--- config.mk ---
export PLATFORM = ihp-sg13g2
export DESIGN_NAME = chan_mux_scanner
export DESIGN_NICKNAME = d
export VERILOG_FILES = /design/src/rtl/chan_mux_scanner.sv
export SDC_FILE = /design/constraint.sdc
export NUM_CORES = 1
export LEC_CHECK = 0
export ABC_AREA = 0
export BUFFER_PORTS_ARGS = -buffer_cell sg13g2_buf_2
export CAP_MARGIN = 10
export CORE_AREA = 22 22 85 88
export CTS_CLUSTER_DIAMETER = 120
export DETAILED_ROUTE_END_ITERATION = 8
export DIE_AREA = 0 0 107 110
export PLACE_DENSITY = 0.85
export SYNTH_ARGS = -nofsm -noshare
export SYNTH_HDL_FRONTEND = slang
export SYNTH_SLANG_ARGS = --single-unit
--- constraint.sdc ---
create_clock -name clk -period 3.2 [get_ports clk]
set_input_delay 0.16 -clock clk [delete_from_list [all_inputs] [get_ports clk]]
set_output_delay 0.16 -clock clk [all_outputs]
set_load 0.1 [all_outputs]
--- src/rtl/chan_mux_scanner.sv ---
// N-channel registered selector with manual load and round-robin auto-scan.
// Output data is tagged with its source channel plus switch/error pulses.
module chan_mux_scanner #(
   parameter int NUM_CH  = 4,
   parameter int DATA_W  = 2,
   parameter int DWELL_W = 8,
   localparam int SEL_W  = (NUM_CH < 3) ? 1 : $clog2(NUM_CH)
) (
   input  logic                     clk,
   input  logic                     rst_n,
   input  logic                     i_ena,
   input  logic [NUM_CH*DATA_W-1:0] i_data_in,
   input  logic                     i_mode,
   input  logic [SEL_W-1:0]         i_sel_in,
   input  logic                     i_sel_load,
   input  logic                     i_hold,
   input  logic [DWELL_W-1:0]       i_dwell,
   output logic [DATA_W-1:0]        o_data_out,
   output logic [SEL_W-1:0]         o_ch_out,
   output logic                     o_switch_pulse,
   output logic                     o_err_pulse
);

   logic [SEL_W-1:0]   r_cur_ch;
   logic [DWELL_W-1:0] r_cnt;
   logic               r_prev_mode;
   logic [DATA_W-1:0]  r_data_out;
   logic [SEL_W-1:0]   r_ch_out;
   logic               r_switch_pulse;
   logic               r_err_pulse;

   logic [31:0]        w_sel_ext;
   logic               w_sel_valid;
   logic [DWELL_W-1:0] w_dwell_eff;
   logic [SEL_W-1:0]   w_next_rr;
   logic [SEL_W-1:0]   w_nxt_ch;
   logic [DWELL_W-1:0] w_nxt_cnt;
   logic               w_nxt_err;
   logic [DATA_W-1:0]  w_sel_data;

   assign w_sel_ext   = 32'(i_sel_in);
   assign w_sel_valid = (w_sel_ext < 32'(NUM_CH));
   assign w_dwell_eff = (i_dwell == {DWELL_W{1'b0}}) ? DWELL_W'(1) : i_dwell;
   assign w_next_rr   = (r_cur_ch == SEL_W'(NUM_CH - 1)) ? {SEL_W{1'b0}} : r_cur_ch + SEL_W'(1);
   assign w_sel_data  = i_data_in[r_cur_ch*DATA_W +: DATA_W];

   // Next channel/counter: load beats mode-entry clear, which beats hold and dwell advance
   always_comb begin
      w_nxt_ch  = r_cur_ch;
      w_nxt_cnt = r_cnt;
      w_nxt_err = 1'b0;
      if (i_sel_load) begin
         if (w_sel_valid) begin
            w_nxt_ch  = i_sel_in;
            w_nxt_cnt = {DWELL_W{1'b0}};
         end else begin
            w_nxt_err = 1'b1;
         end
      end else if (!i_mode || !r_prev_mode) begin
         w_nxt_cnt = {DWELL_W{1'b0}};
      end else if (i_hold) begin
         w_nxt_cnt = r_cnt;
      end else if (r_cnt >= w_dwell_eff - DWELL_W'(1)) begin
         w_nxt_ch  = w_next_rr;
         w_nxt_cnt = {DWELL_W{1'b0}};
      end else begin
         w_nxt_cnt = r_cnt + DWELL_W'(1);
      end
   end

   // State and registered outputs; everything holds while i_ena is low
   always_ff @(posedge clk or negedge rst_n) begin
      if (!rst_n) begin
         r_cur_ch       <= {SEL_W{1'b0}};
         r_cnt          <= {DWELL_W{1'b0}};
         r_prev_mode    <= 1'b0;
         r_data_out     <= {DATA_W{1'b0}};
         r_ch_out       <= {SEL_W{1'b0}};
         r_switch_pulse <= 1'b0;
         r_err_pulse    <= 1'b0;
      end else if (i_ena) begin
         r_cur_ch       <= w_nxt_ch;
         r_cnt          <= w_nxt_cnt;
         r_prev_mode    <= i_mode;
         r_data_out     <= w_sel_data;
         r_ch_out       <= r_cur_ch;
         r_switch_pulse <= (r_cur_ch != r_ch_out);
         r_err_pulse    <= w_nxt_err;
      end
   end

   assign o_data_out     = r_data_out;
   assign o_ch_out       = r_ch_out;
   assign o_switch_pulse = r_switch_pulse;
   assign o_err_pulse    = r_err_pulse;

endmodule

==> results.txt, run 1 <==
- Crit path launch type: input port
- Post-synthesis sequential element count: 16
* Overflow left after global routing: 0
* Maximum ir drop on the vdd rail: 2090 uV
- Reported net switching power: between 0.0001 and 0.00015 W
- For this run, the total global-route usage over all layers was measured as 5.84%.
- Critical path capture point type: register
- Number of max-fanout violations in the final report: 0
- Max-cap violation count: 0
* Sequential fraction of design power: 60.2%
* Crit path arrival time: about 1600 ps
* Area of the core: slightly above 4000 sq um
- When the netlist entered floorplanning its net count stood at between 150 and 200.
- After detailed routing, the wire length on Metal2 is 2.80 mm.
- At the pin with the least slew margin, the transition time is roughly 400 ps.
- The clock passes through at most 2 buffers.
- After detailed routing, the total wire length is ~4.7 mm.
- The first global-routing pass estimated 7.48 mm of wire.
* Total length of routed Metal4 wires: 276 um
* Setup clock skew after layout: 7.87 ps
- N_diodes: 0
* Class of the most critical setup path: input port to register
* Initial DRC Count: 108
- Dividing total power by cell area gives a power density of 199 nW/um^2.
- Summing the areas of all and, or, nand and nor instances in the mapped netlist gives 31.6% of the synthesized area.
- Counting distinct cell types in the post-synthesis netlist gives 31.
- The clock tree synthesis step divided the H-tree into 2 levels.
- Cell Area, Synth: between 2000 and 2500 sq um
- Internal power comes to 0.000365 W.
* DR vias: between 1k and 1.5k
* Peak fanout along the critical path: 8
* Vias per cell: between 6 and 7
- For this run, design rule violations remaining after detail routing come to 0.
- Launching instance or port of the critical path: i_dwell[1]
- OpenSTA, run right after detailed placement, puts the worst setup slack at 1470 ps.
- Fraction of the mapped netlist area in compound gates: 18.4%
- The floorplan has 17 rows.
* Total power: 0.000505 W
* Setup slack after layout: 1630 ps
- Combinational family with the most area after synthesis: simple AND/OR/NAND/NOR gates
- From left edge to right edge, the die measures between 100 and 150 um.
* IO Pins: 30
* Min cycle time layout: approximately 1600 ps
* Clock Tree Root: buf_2
- Clock latency on the worst-skew pair: 180 ps
* Highest clock rate: 0.637 GHz
- Once detailed placement completed, the half-perimeter wirelength came to 3.84 mm.
* Number of global-route vias before repair: 1,164
- PostCTS Resize Cnt: 0
* Die span in y: 110 um
- Entering global routing, the biggest net connects 9 pins.
- Max transition margin: 84.2%
- Net switching share of the total power: 27.7%
* Total Neg Setup Slack: 0 ps
* Port Buffers: 28
- Dividing the detail-routed wire length by the instance count gives between 20 and 25 um.
* Routed length on Metal3: approximately 1.6 mm
* Part of the Yosys area used for sequential elements: 34.3%
- Once the clock tree was built, the setup fixing pass inserted 0 buffers.
* Synth Instances: 160
- Detailed-router iteration count before antenna repair: 4
* Post-Layout Inst Area: 2540 sq um
* Clock tree from TritonCTS: done
- Class of the worst hold path: input port to async pin
- The worst register-to-register path begins at r_cnt[6].
- The post-route netlist has 17.8% of its cells at a drive strength greater than 1.
* Fraction of synthesized area in multiplexers: 8.11%
- Final cycle utilization of the critical path: 49.1%
* Setup repair after global routing missed its margin: no
- Relative to the synthesized area, the layout overhead comes to 11.4%.
- For this design the static power due to leakage is around 110 nW.
- Placer congestion estimate: about 0.47
- Final-stage net count: 217
* Syn_area_per_cell: approximately 14 sq um
- Per report_power, the combinational group accounts for 25.4% of the total.
- For this configuration, the core starts out at a cell density of 56.5%.
- Cell area after placement: 2500 sq um
- Buffers inserted to repair hold after CTS numbered 0.
- For this floorplan the total number of well-tap instances is 0.
- CP Data Required Time: around 3300 ps
- Setup-violating endpoint count in the final report: 0
- The initial antenna violation count came to 0.
- Final hold analysis gives a worst-case slack of ~160 ps.
* Number of pins exceeding their max-slew limit in the final report: 0
* Clock slew at reported path FFs: 50 ps
* Count of final hold-check violations: 0
* Most common flop cell mapped by yosys: dfrbpq_1
- The share of total power dissipated in the clock network is 14.4%.
* Number of warnings issued by yosys: 1
* Outcome: complete, no violations
- The clock drives 16 sinks.
* Number of buffers inserted during clock tree synthesis: 5
- Of the total synthesized cell area, the portion taken by XOR and XNOR cells is 1.27%.
- The count of nets left with antenna violations once routing finished came out at 0.
* Full die area: around 12,000 sq um
==> critical path, cell delays in order <==
cell and delay [ps]:
buf_2 90, nor4_2 210, buf_1 200, a21o_1 140, nand4_1 130, or2_1 140, or4_1 320, a22oi_1 130
a21o_1 90
==> Yosys cell counts, types with 4 or more instances <==
cell,number,area (sq um)
nor3_1,5,45.4
mux2_1,6,109
dfrbpq_1,16,784
buf_1,4,29.0
nand2_1,16,116
nand4_1,4,43.5
a21o_1,10,127
nand3_1,5,45.4
a22oi_1,11,119
inv_1,11,59.9
nand2b_1,14,127
or2_1,7,63.5
a21oi_1,4,36.3
nor2_1,6,43.5
nand3b_1,4,50.8
o21ai_1,12,109
==> worst paths after layout <==
| kind | endpoint | slack [ps] | cells past startpoint |
|---|---|---|---|
| max | r_cnt[2] | 1630 | 9 |
| min | r_cur_ch[0] | 160 | 1 |
| max reg2reg | r_cnt[2] | 1770 | 7 |
| min reg2reg | r_prev_mode | 330 | 1 |
| max in group asynchronous | r_cnt[1] | 2760 | 2 |
| min in group clk | r_prev_mode | 180 | 2 |
==> routing by layer <==
layer	GRT usage, %	share of wire [%]	up-vias
Metal2	17.7	60	563
Metal4	0	5.9	0
Metal3	6.88	35	62
Metal1	-	-	646
Metal5	0	0	-
==> kinds of logic after synthesis <==
kind of cell    count (synthesis)
simple gates                   76
mux                             8
xor+xnor                        2
other cells                     1
buf+inv                        18
flops                          16
compound gates                 39
==> placed cells by master (no fill, tap or decap) <==
| cell | instances |
|---|---|
| or4_1 | 2 |
| nand3_1 | 5 |
| nand2_1 | 16 |
| nand2b_1 | 14 |
| buf_2 | 33 |
| a21oi_1 | 4 |
| a21o_1 | 10 |
| and4_1 | 2 |
| buf_1 | 5 |
| mux2_1 | 6 |
| or3_1 | 2 |
| nand3b_1 | 4 |
| mux4_1 | 2 |
| nor3_1 | 5 |
| a221oi_1 | 2 |
| o21ai_1 | 12 |
| and2_1 | 2 |
| nor4_1 | 2 |
| nor2_1 | 6 |
| nand4_1 | 4 |
| xor2_1 | 2 |
| a22oi_1 | 11 |
| nor4_2 | 1 |
| dfrbpq_1 | 16 |
| and3_1 | 1 |
| nor2b_1 | 3 |
| or2_1 | 7 |
| tielo | 1 |
| inv_1 | 11 |
==> state kept, by name, indices dropped and copies added, names as in the netlist <==
signal,cells
r_cnt,8
o_ch_out,2
o_data_out,2
r_cur_ch,2
o_switch_pulse,1
r_prev_mode,1
==> through the flow <==
step | util [%] | std cells
floorplan | - | 160
detailed placement | 61.8 | 186
global route | 62.9 | 191
finish | 62.9 | 191
global placement | 61.8 | 186
CTS | 62.9 | 191
==> final cells by class <==
class,count,area (sq um)
repair buffers,33,290
multi-input cells,125,1360
flip-flops and latches,16,784
tie cells,1,7.26
fillers,204,1500
clock buffers,5,45.4
inverters,11,59.9
==> power groups by stage <==
stage / clock network (W) / registers [W] / logic [W]
2_1_floorplan: 0 / 0.000351 / 0.0000473
3_3_place_gp: 0 / 0.000306 / 0.000125
3_5_place_dp: 0 / 0.000308 / 0.000129
4_1_cts: 0.0000760 / 0.000304 / 0.000129
5_1_grt: 0.0000840 / 0.000305 / 0.000136
6_report: 0.0000728 / 0.000304 / 0.000129
Power figures use the tool's default switching activity.
==> inputs of run 2 (changes only) <==
Settings changed: ABC_AREA 0 to 1, CORE_AREA 22 22 85 88 to not set, CORE_MARGIN set to 22, CORE_UTILIZATION set to 49, DIE_AREA 0 0 107 110 to not set, PLACE_DENSITY 0.85 to 0.77.
Clock period 3.2 ns to 1.3 ns, I/O delays scaled along.
==> run 2 against run 1 <==
  * Wire length down 18%
  * Global-route usage down 1.1 points
  * Via count shrank 13%
  * Cell count is 3.7% higher
  * Largest power group unchanged
  * First-iteration DRC count is 52% lower
  * Register-to-register slack worse by 1600 ps
==> results.txt, run 2 <==
- The number of endpoints with negative hold slack in the final report was 0 (unchanged).
- Leading cell types by total area after synthesis: dfrbpq_1 37%, nand2_1 12%, o21ai_1 6.1%, nor2_1 5.2%, inv_1 4.9% (was dfrbpq_1 34%, a21o_1 5.6%, nand2b_1 5.6%, a22oi_1 5.2%, nand2_1 5.1%)
- The global placement routability congestion is 0.509 (was 0.474).
* Outcome: complete, no violations (unchanged)
- Vias per cell: 5.60 (was 6.65)
* Full die area: 12,000 sq um (was 11,800 sq um)
- For the finished layout, the period the worst path requires is 1160 ps.
- Series of cell instances along the critical path: nand2_1, nor2b_1, nand2_1, nor2_2, inv_1, nor2_1, xnor2_1, nand4_1, nand2_1 (was buf_2, nor4_2, buf_1, a21o_1, nand4_1, or2_1, or4_1, a22oi_1, a21o_1).
- The first-iteration detailed-routing DRC count was 52 (was 108).
* Most frequent CP cell: nand2_1 (was a21o_1)
* Core Util, Final: 57.1% (was 62.9%)
* N_diodes: 0 (unchanged)
- Final-stage net count: 224 (was 217)
- The Yosys warning count was 1 (unchanged).
- Number of nets with antenna violations after detailed routing: 0 (unchanged)
- Power per unit of standard cell area: 565 nW/um^2 (was 199 nW/um^2)
* Area growth from synthesis to final layout: 14.4% (was 11.4%)
- Crit path launch type: register (was input port)
- Cell depth of the worst flop-to-flop path: 9 (was 7)
* Peak fanout along the critical path: 4 (was 8)
* Initial Utilization: 50.0% (was 56.5%)
* Delay of the slowest critical-path stage: 220 ps (was 320 ps)
- Crit path arrival time: 1220 ps (was 1630 ps)
- The placeable core region came to 4190 sq um (was 4040 sq um).
- The net count after synthesis came to 187 (was 184).
- The max-slew violation total from the final report is 0 (unchanged).
* Cell accounting for the most synthesized area: dfrbpq_1 (unchanged)
* Routed WL: 3.87 mm (was 4.71 mm)
* DR vias: 1,109 (was 1,271)
- Number of buffer and inverter instances along the worst setup path: 1 (was 2)
- The number of max-fanout violations in the final report was 0 (unchanged).
- The flop and latch count out of synthesis was 16 (unchanged).
- Most frequently used cell type in the post-synthesis netlist: nand2_1
- The most common cell after layout, fill and taps aside is nand2_1 (was buf_2).
- The number of setup buffers added after CTS was 0 (unchanged).
- The destination of the worst register-to-register timing path was r_cnt[6] (was r_cnt[2]).
- The smallest hold slack is 58.0 ps (was 165 ps).
- The total grt overflow was 0 (unchanged).
- The path type of the worst setup path is register to register (was input port to register).
* Critical path capture point type: register (unchanged)
* Highest clock rate: 0.862 GHz
- CTS H-Tree Depth: 2 (unchanged)
* Max-cap violation count: 0 (unchanged)
* Number of global-route vias before repair: 1,138 (was 1,164)
* Final cycle utilization of the critical path: 89.3%
- Detailed-placement wirelength estimate: 3.20 mm (was 3.84 mm)
* Class of the worst hold path: input port to async pin (unchanged)
- Metal2 routed wirelength after detailed routing: 2.19 mm (was 2.80 mm)
- The total standard cell area after synthesis was 2100 sq um (was 2280 sq um).
* DR DRC count: 0 (unchanged)
- Clock tree from TritonCTS: done (unchanged)
- Top cells by instance count after synthesis: 36 x nand2_1, 19 x inv_1, 16 x dfrbpq_1 (was 16 x dfrbpq_1, 16 x nand2_1, 14 x nand2b_1)
- The library cell used as clock root buffer is buf_2 (unchanged).
- Worst reg2reg startpoint: r_cnt[0] (was r_cnt[6])
* Largest Register: r_cnt (unchanged)
- The number of stages on the worst setup path is 9 (unchanged).
* Share of the synthesized area in the top cell type: 37.4% (was 34.3%)
* IO Pins: 30 (unchanged)
- Tightest Pin Transition: 376 ps (was 396 ps)
- The predominant post-synthesis flop cell is dfrbpq_1 (unchanged).
* Total Neg Setup Slack: 0 ps (unchanged)
- The largest net degree at the start of global routing came to 9 (unchanged).
- The die span in x is 109 um (was 107 um).
* Share of cells above drive strength 1: 25.3% (was 17.8%)
- Average routed wire per standard cell: 19.5 um (was 24.6 um)
- The slack of the worst reg-to-reg path came to 140 ps (was 1770 ps).
- Synth Instances: 163 (was 160)
- Top library cells by usage in the layout, fill and taps aside: 36 x nand2_1, 33 x buf_2, 19 x inv_1 (was 33 x buf_2, 16 x nand2_1, 16 x dfrbpq_1).
- Total number of clock tree sinks: 16 (unchanged)
- Setup-violating endpoint count in the final report: 0 (unchanged)
- Row cnt: 17 (unchanged)
- Number of buffers inserted during clock tree synthesis: 5 (unchanged)
* Global router's overall resource usage: 4.75% (was 5.84%)
- Syn_area_per_cell: 12.9 sq um (was 14.3 sq um)
- Worst Setup Slack post-DPL: -8.86 ps (was 1470 ps)
- The sequential fraction of the synthesis area was 37.4% (was 34.3%).
- Top delay family on crit path: simple AND/OR/NAND/NOR gates (unchanged)
- The source-to-sink clock delay at the later pin of the worst-skew pair was 180 ps (about the same).
- The first-pass GRT wire length is 6.49 mm (was 7.48 mm).
- The count of buffers inserted at the top-level ports is 28 (unchanged).
- The tightest slew margin relative to the limit is 85.0% (was 84.2%).
- Number of buffers between clock root and the deepest sink: 2 (unchanged)
- Setup slack after layout: 139 ps (was 1630 ps)
- The highest ir drop seen on vdd came to 4360 uV (was 2090 uV).
- Detailed-router iteration count before antenna repair: 4 (unchanged)
- Total power: 0.00135 W (was 0.000505 W)
- Die span in y: 109 um (was 110 um)
- The cell with the largest stage delay on the worst path is dfrbpq_1 (was or4_1).
- Count of hold buffers inserted by post-cts repair: 0 (unchanged)
- Flip-flop count of the largest register, all copies and words added: 8 (unchanged)
- Setup repair after global routing missed its margin: no (unchanged).
* CP Data Required Time: 1360 ps (was 3260 ps)
- The wire length on Metal4 came to 53 um (was 276 um).
- Leakage dissipation: 124 nW (was 108 nW)
* Number of antenna violations at the first check in global routing: 0 (unchanged)
* Clock slew at reported path FFs: 50 ps (about the same)
* Num tapcells: 0 (unchanged)
- The final setup skew came to 3.57 ps (was 7.87 ps).
- The distinct cell type count of the synthesized netlist is 24 (was 31).
* Routed length on Metal3: 1.62 mm (was 1.63 mm)
run 2: cell count changes after synthesis, moves of 7 or more:
cell | before | now
nand2b_1 | 14 | 1
a22oi_1 | 11 | 1
a21o_1 | 10 | 2
nand2_2 | 0 | 7
nand2_1 | 16 | 36
nor2_1 | 6 | 15
inv_1 | 11 | 19
xnor2_1 | 0 | 7
or2_1 | 7 | 0
run 2: repair_timing:
item / 4_1_cts / 5_1_grt
endpoints found under the hold margin: 0 / 0
setup endpoints to repair: 0 / 2
gates resized for setup: 0 / 1
run 2: worst max-delay path by stage:
stage,endpoint,start,slack (ps)
3_5_place_dp,r_cur_ch[1],i_dwell[1],-9
5_1_grt,r_cnt[6],r_cnt[0],2
6_report,r_cnt[6],r_cnt[0],140
3_3_place_gp,r_cnt[1],i_dwell[1],30
4_1_cts,r_cnt[6],r_cnt[0],140
2_1_floorplan,r_cur_ch[1],i_dwell[1],200
run 2: worst reg2reg max path, delay by kind of cell, from the launching register on:
kind | cells | stage delay (ps)
flops | 1 | 220
simple gates | 7 | 670
buf+inv | 1 | 40
xor+xnor | 1 | 110
run 2: cell families after synthesis:
group                     Yosys count  synth area share (%)
and+or+nand+nor                    82                  33.2
xor gates and xnor gates            9                  6.23
other                               1                 0.346
buffers and inverters              25                  7.79
AOI/OAI and AO/OA                  27                  12.4
DFF                                16                  37.4
muxes                               3                  2.60
run 2: metrics by stage:
| stage | instances | cell area (sq um) |
|---|---|---|
| final | 198 | 2400 |
| after global routing | 198 | 2400 |
| after CTS | 198 | 2390 |
| after detailed placement | 193 | 2350 |
| after global placement | 193 | 2350 |
| after floorplan | 163 | 2100 |
run 2: where the power goes:
part	switching, W	total [W]	internal [W]
clock	0.000101	0.000177	0.0000759
combinational	0.000282	0.000393	0.000110
sequential	0.0000372	0.000785	0.000747
run 2: cell type report:
| type | instances | area (sq um) |
|---|---|---|
| tie cells | 1 | 7.26 |
| fillers | 239 | 1800 |
| flip-flops and latches | 16 | 784 |
| inverters | 21 | 118 |
| clock buffers | 5 | 45.4 |
| multi-input cells | 121 | 1140 |
| repair buffers | 34 | 298 |
run 2: layer usage:
layer / global-route usage, % / vias up / part of all wire, %
Metal3: 7.05 / 14 / 42
Metal5: 0 / - / 0
Metal2: 12.6 / 490 / 57
Metal4: 0.0401 / 0 / 1.4
Metal1: - / 605 / -
==> inputs of run 3 (changes only) <==
Settings changed: CORE_AREA set to 22 22 85 88, CORE_MARGIN 22 to not set, CORE_UTILIZATION 49 to not set, DIE_AREA set to 0 0 107 110, PLACE_DENSITY 0.77 to 0.8.
Clock period 1.3 ns to 1.4 ns, I/O delays scaled along.
==> run 3 against run 2 <==
  * First-iteration DRC count decreased by 3.8%
  * Global-route usage grew 0.39 points
  * Clock skew about the same
  * Final area decreased by 0.45%
  * Die area is 1.6% lower
  * Critical path depth did not move
  * Maximum frequency down 3.5%
  * Critical path type unchanged
  * Critical endpoint unchanged
  * Highest routed layer unchanged
==> results.txt, run 3 (synthesis results as in run 2) <==
- Initial DRC Count: 50 (was 52)
- The combined buffer and inverter count along the critical path is 1 (unchanged).
- The slew at the pin with the worst max-slew slack was 375 ps (was 376 ps).
- The power per standard cell area is 524 nW/um^2 (was 565 nW/um^2).
- The global routing Metal4 resource utilization came to 0% (was 0.0401%).
* Share of cells above drive strength 1: 26.0% (was 25.3%)
- Vias per cell: 5.60 (about the same)
- Metal3 track utilization from global routing: 7.61% (was 7.05%)
* Outcome: complete, no violations (unchanged)
* Critical path capture point type: register (unchanged)
* Placer congestion estimate: 0.517 (was 0.509)
- The max-capacitance violation count came to 0 (unchanged).
* Largest net degree at the start of global routing: 9 (unchanged)
- Most frequent CP cell: nand2_1 (unchanged)
- The number of buffers on the longest clock path was 2 (unchanged).
- Count of filler cells inserted in the layout: 225 (was 239)
* Area growth from synthesis to final layout: 13.9% (was 14.4%)
- GRT Metal2 Usage: 13.6% (was 12.6%)
- Multi-input logic area: 1150 sq um (was 1140 sq um)
- Detailed-router iteration count before antenna repair: 4 (unchanged)
- The total via count in the routed design was 1,098 (was 1,109).
- The total power of the final layout came to 0.00125 W (was 0.00135 W).
- Row cnt: 17 (unchanged)
- The count of buffers inserted at the top-level ports came to 28 (unchanged).
- The tightest slew margin relative to the limit is 85.1% (was 85.0%).
- The first-pass GRT wire length is 6.65 mm (was 6.49 mm).
* Final-stage net count: 222 (was 224)
- The maximum fanout count along the critical path is 4 (unchanged).
* Detailed-placement wirelength estimate: 3.22 mm (was 3.20 mm)
- Cell area after placement: 2330 sq um (was 2350 sq um)
* Clock Tree Root: buf_2 (unchanged)
- Combinational share of power: 28.7% (was 29.0%)
- The sum of negative setup slack is 0 ps (unchanged).
* Min cycle time layout: 1200 ps (was 1160 ps)
- The kind of cell adding the most delay to the critical path is simple AND/OR/NAND/NOR gates (unchanged).
- The final setup skew is 3.65 ps (was 3.57 ps).
- DR DRC count: 0 (unchanged)
- The net switching power of the design was 0.000384 W (was 0.000421 W).
- Top library cells by usage in the layout, fill and taps aside: 35 x nand2_1, 33 x buf_2, 19 x inv_1 (was 36 x nand2_1, 33 x buf_2, 19 x inv_1).
- The smallest hold slack is 98.4 ps (was 58.0 ps).
- The register with the highest flop count is r_cnt (unchanged).
* R2R setup slack: 200 ps (was 140 ps)
- GRT busiest layer: Metal2 (unchanged)
* Setup repair after global routing missed its margin: no (unchanged)
- The I/O pin count came to 30 (unchanged).
* Number of buffers inserted during clock tree synthesis: 5 (unchanged)
- The number of global-route vias before repair is 1,154 (was 1,138).
* CP Data Required Time: 1470 ps (was 1360 ps)
* Final cycle utilization of the critical path: 85.9% (was 89.3%)
- The full die area is 11,800 sq um (was 12,000 sq um).
- Clock tree from TritonCTS: done (unchanged)
* Core Util, Final: 59.0% (was 57.1%)
- Average routed wire per standard cell: 19.8 um (was 19.5 um)
- The highest ir drop seen on vdd came to 7170 uV (was 4360 uV).
- Setup-violating endpoint count in the final report: 0 (unchanged)
- The initial antenna violation count is 0 (unchanged).
- The final antenna diode count came to 0 (unchanged).
* Clk network pwr share: 13.1% (about the same)
- Global router's overall resource usage: 5.14% (was 4.75%)
* CP max-delay cell: dfrbpq_1 (unchanged)
* Crit path arrival time: 1270 ps (was 1220 ps)
* Number of pins exceeding their max-slew limit in the final report: 0 (unchanged)
- Highest clock rate: 0.831 GHz (was 0.862 GHz)
- Initial Utilization: 51.9% (was 50.0%)
* Clock slew at reported path FFs: 50 ps (about the same)
- Most frequent standard cell in the layout excluding fill and tap cells: nand2_1 (unchanged)
- The net switching fraction of the power came to 30.7% (was 31.1%).
- The final antenna-violating net count is 0 (unchanged).
- Area occupied by registers: 784 sq um (unchanged)
* Overflow left after global routing: 0 (unchanged)
- The well tap count is 0 (unchanged).
- Routed WL: 3.88 mm (was 3.87 mm)
- Die span in y: 110 um (was 109 um)
- Int Power: 0.000866 W (was 0.000933 W)
- Area of the core: 4040 sq um (was 4190 sq um)
- The number of max-fanout violations in the final report is 0 (unchanged).
- Post-Layout Inst Area: 2390 sq um (was 2400 sq um)
- Crit path launch type: register (unchanged)
- Count of hold buffers inserted by post-cts repair: 0 (unchanged)
- The flip-flop count of the largest register after layout came to 8 (unchanged).
* Leakage dissipation: 114 nW (was 124 nW)
- The number of H-tree levels is 2 (unchanged).
- Class of the worst hold path: input port to register (was input port to async pin)
* Sequential fraction of design power: 58.3% (was 57.9%)
- Series of cell instances along the critical path: nand2_2, nor2b_1, nand2_1, nor2_2, inv_1, nor2_1, xnor2_1, nand4_1, nand2_1 (was nand2_1, nor2b_1, nand2_1, nor2_2, inv_1, nor2_1, xnor2_1, nand4_1, nand2_1)
- Count of final hold-check violations: 0 (unchanged)
- The source-to-sink clock delay at the later pin of the worst-skew pair is 180 ps (about the same).
- The path type of the worst setup path is register to register (unchanged).
* Total number of clock tree sinks: 16 (unchanged)
- The die span in x came to 107 um (was 109 um).
* Delay of the slowest critical-path stage: 230 ps (was 220 ps)
## run 3: cell types whose count changed in the layout (fill, tap and decap cells not counted)
cell	delta
nand2_1	-1
buf_1	-2
nand2_2	+1
## run 3: what timing repair did
item                                    in CTS  in global routing
endpoints found under the setup margin       0                  2
gates resized for setup                      0                  2
setup buffers                                0                  0
## run 3: through the flow
step	setup slack, ps	instances
2_1_floorplan	295	163
3_3_place_gp	103	191
3_5_place_dp	51.4	191
4_1_cts	129	196
5_1_grt	36.1	196
6_report	197	196
## run 3: power groups by stage
stage | logic [W] | clock network [W] | registers (W)
2_1_floorplan | 0.000142 | 0 | 0.000873
3_3_place_gp | 0.000354 | 0 | 0.000736
3_5_place_dp | 0.000361 | 0 | 0.000740
4_1_cts | 0.000361 | 0.000171 | 0.000732
5_1_grt | 0.000383 | 0.000186 | 0.000737
6_report | 0.000359 | 0.000163 | 0.000729
## run 3: path summary, 6_finish.rpt
path / start / cells past startpoint / to
setup / recovery: r_cnt[0] / 9 / r_cnt[6]
hold / removal: i_mode / 2 / r_prev_mode
setup reg to reg: r_cnt[0] / 9 / r_cnt[6]
hold reg to reg: o_switch_pulse / 2 / o_switch_pulse
max in group asynchronous: rst_n / 2 / r_cnt[2]
min in group asynchronous: rst_n / 2 / r_cnt[7]
## run 3: layout make-up
| class | count | area share, % |
|---|---|---|
| multi-input combinational | 121 | 48.1 |
| inverter | 21 | 4.94 |
| tie | 1 | 0.304 |
| timing repair buffer | 32 | 11.9 |
| sequential | 16 | 32.9 |
| clock buffer | 5 | 1.90 |
## run 3: routing by layer
| layer | up-vias | routed length, um |
|---|---|---|
| Metal1 | 601 | - |
| Metal2 | 468 | 2070 |
| Metal3 | 29 | 1680 |
| Metal4 | 0 | 127 |
| Metal5 | - | 0 |
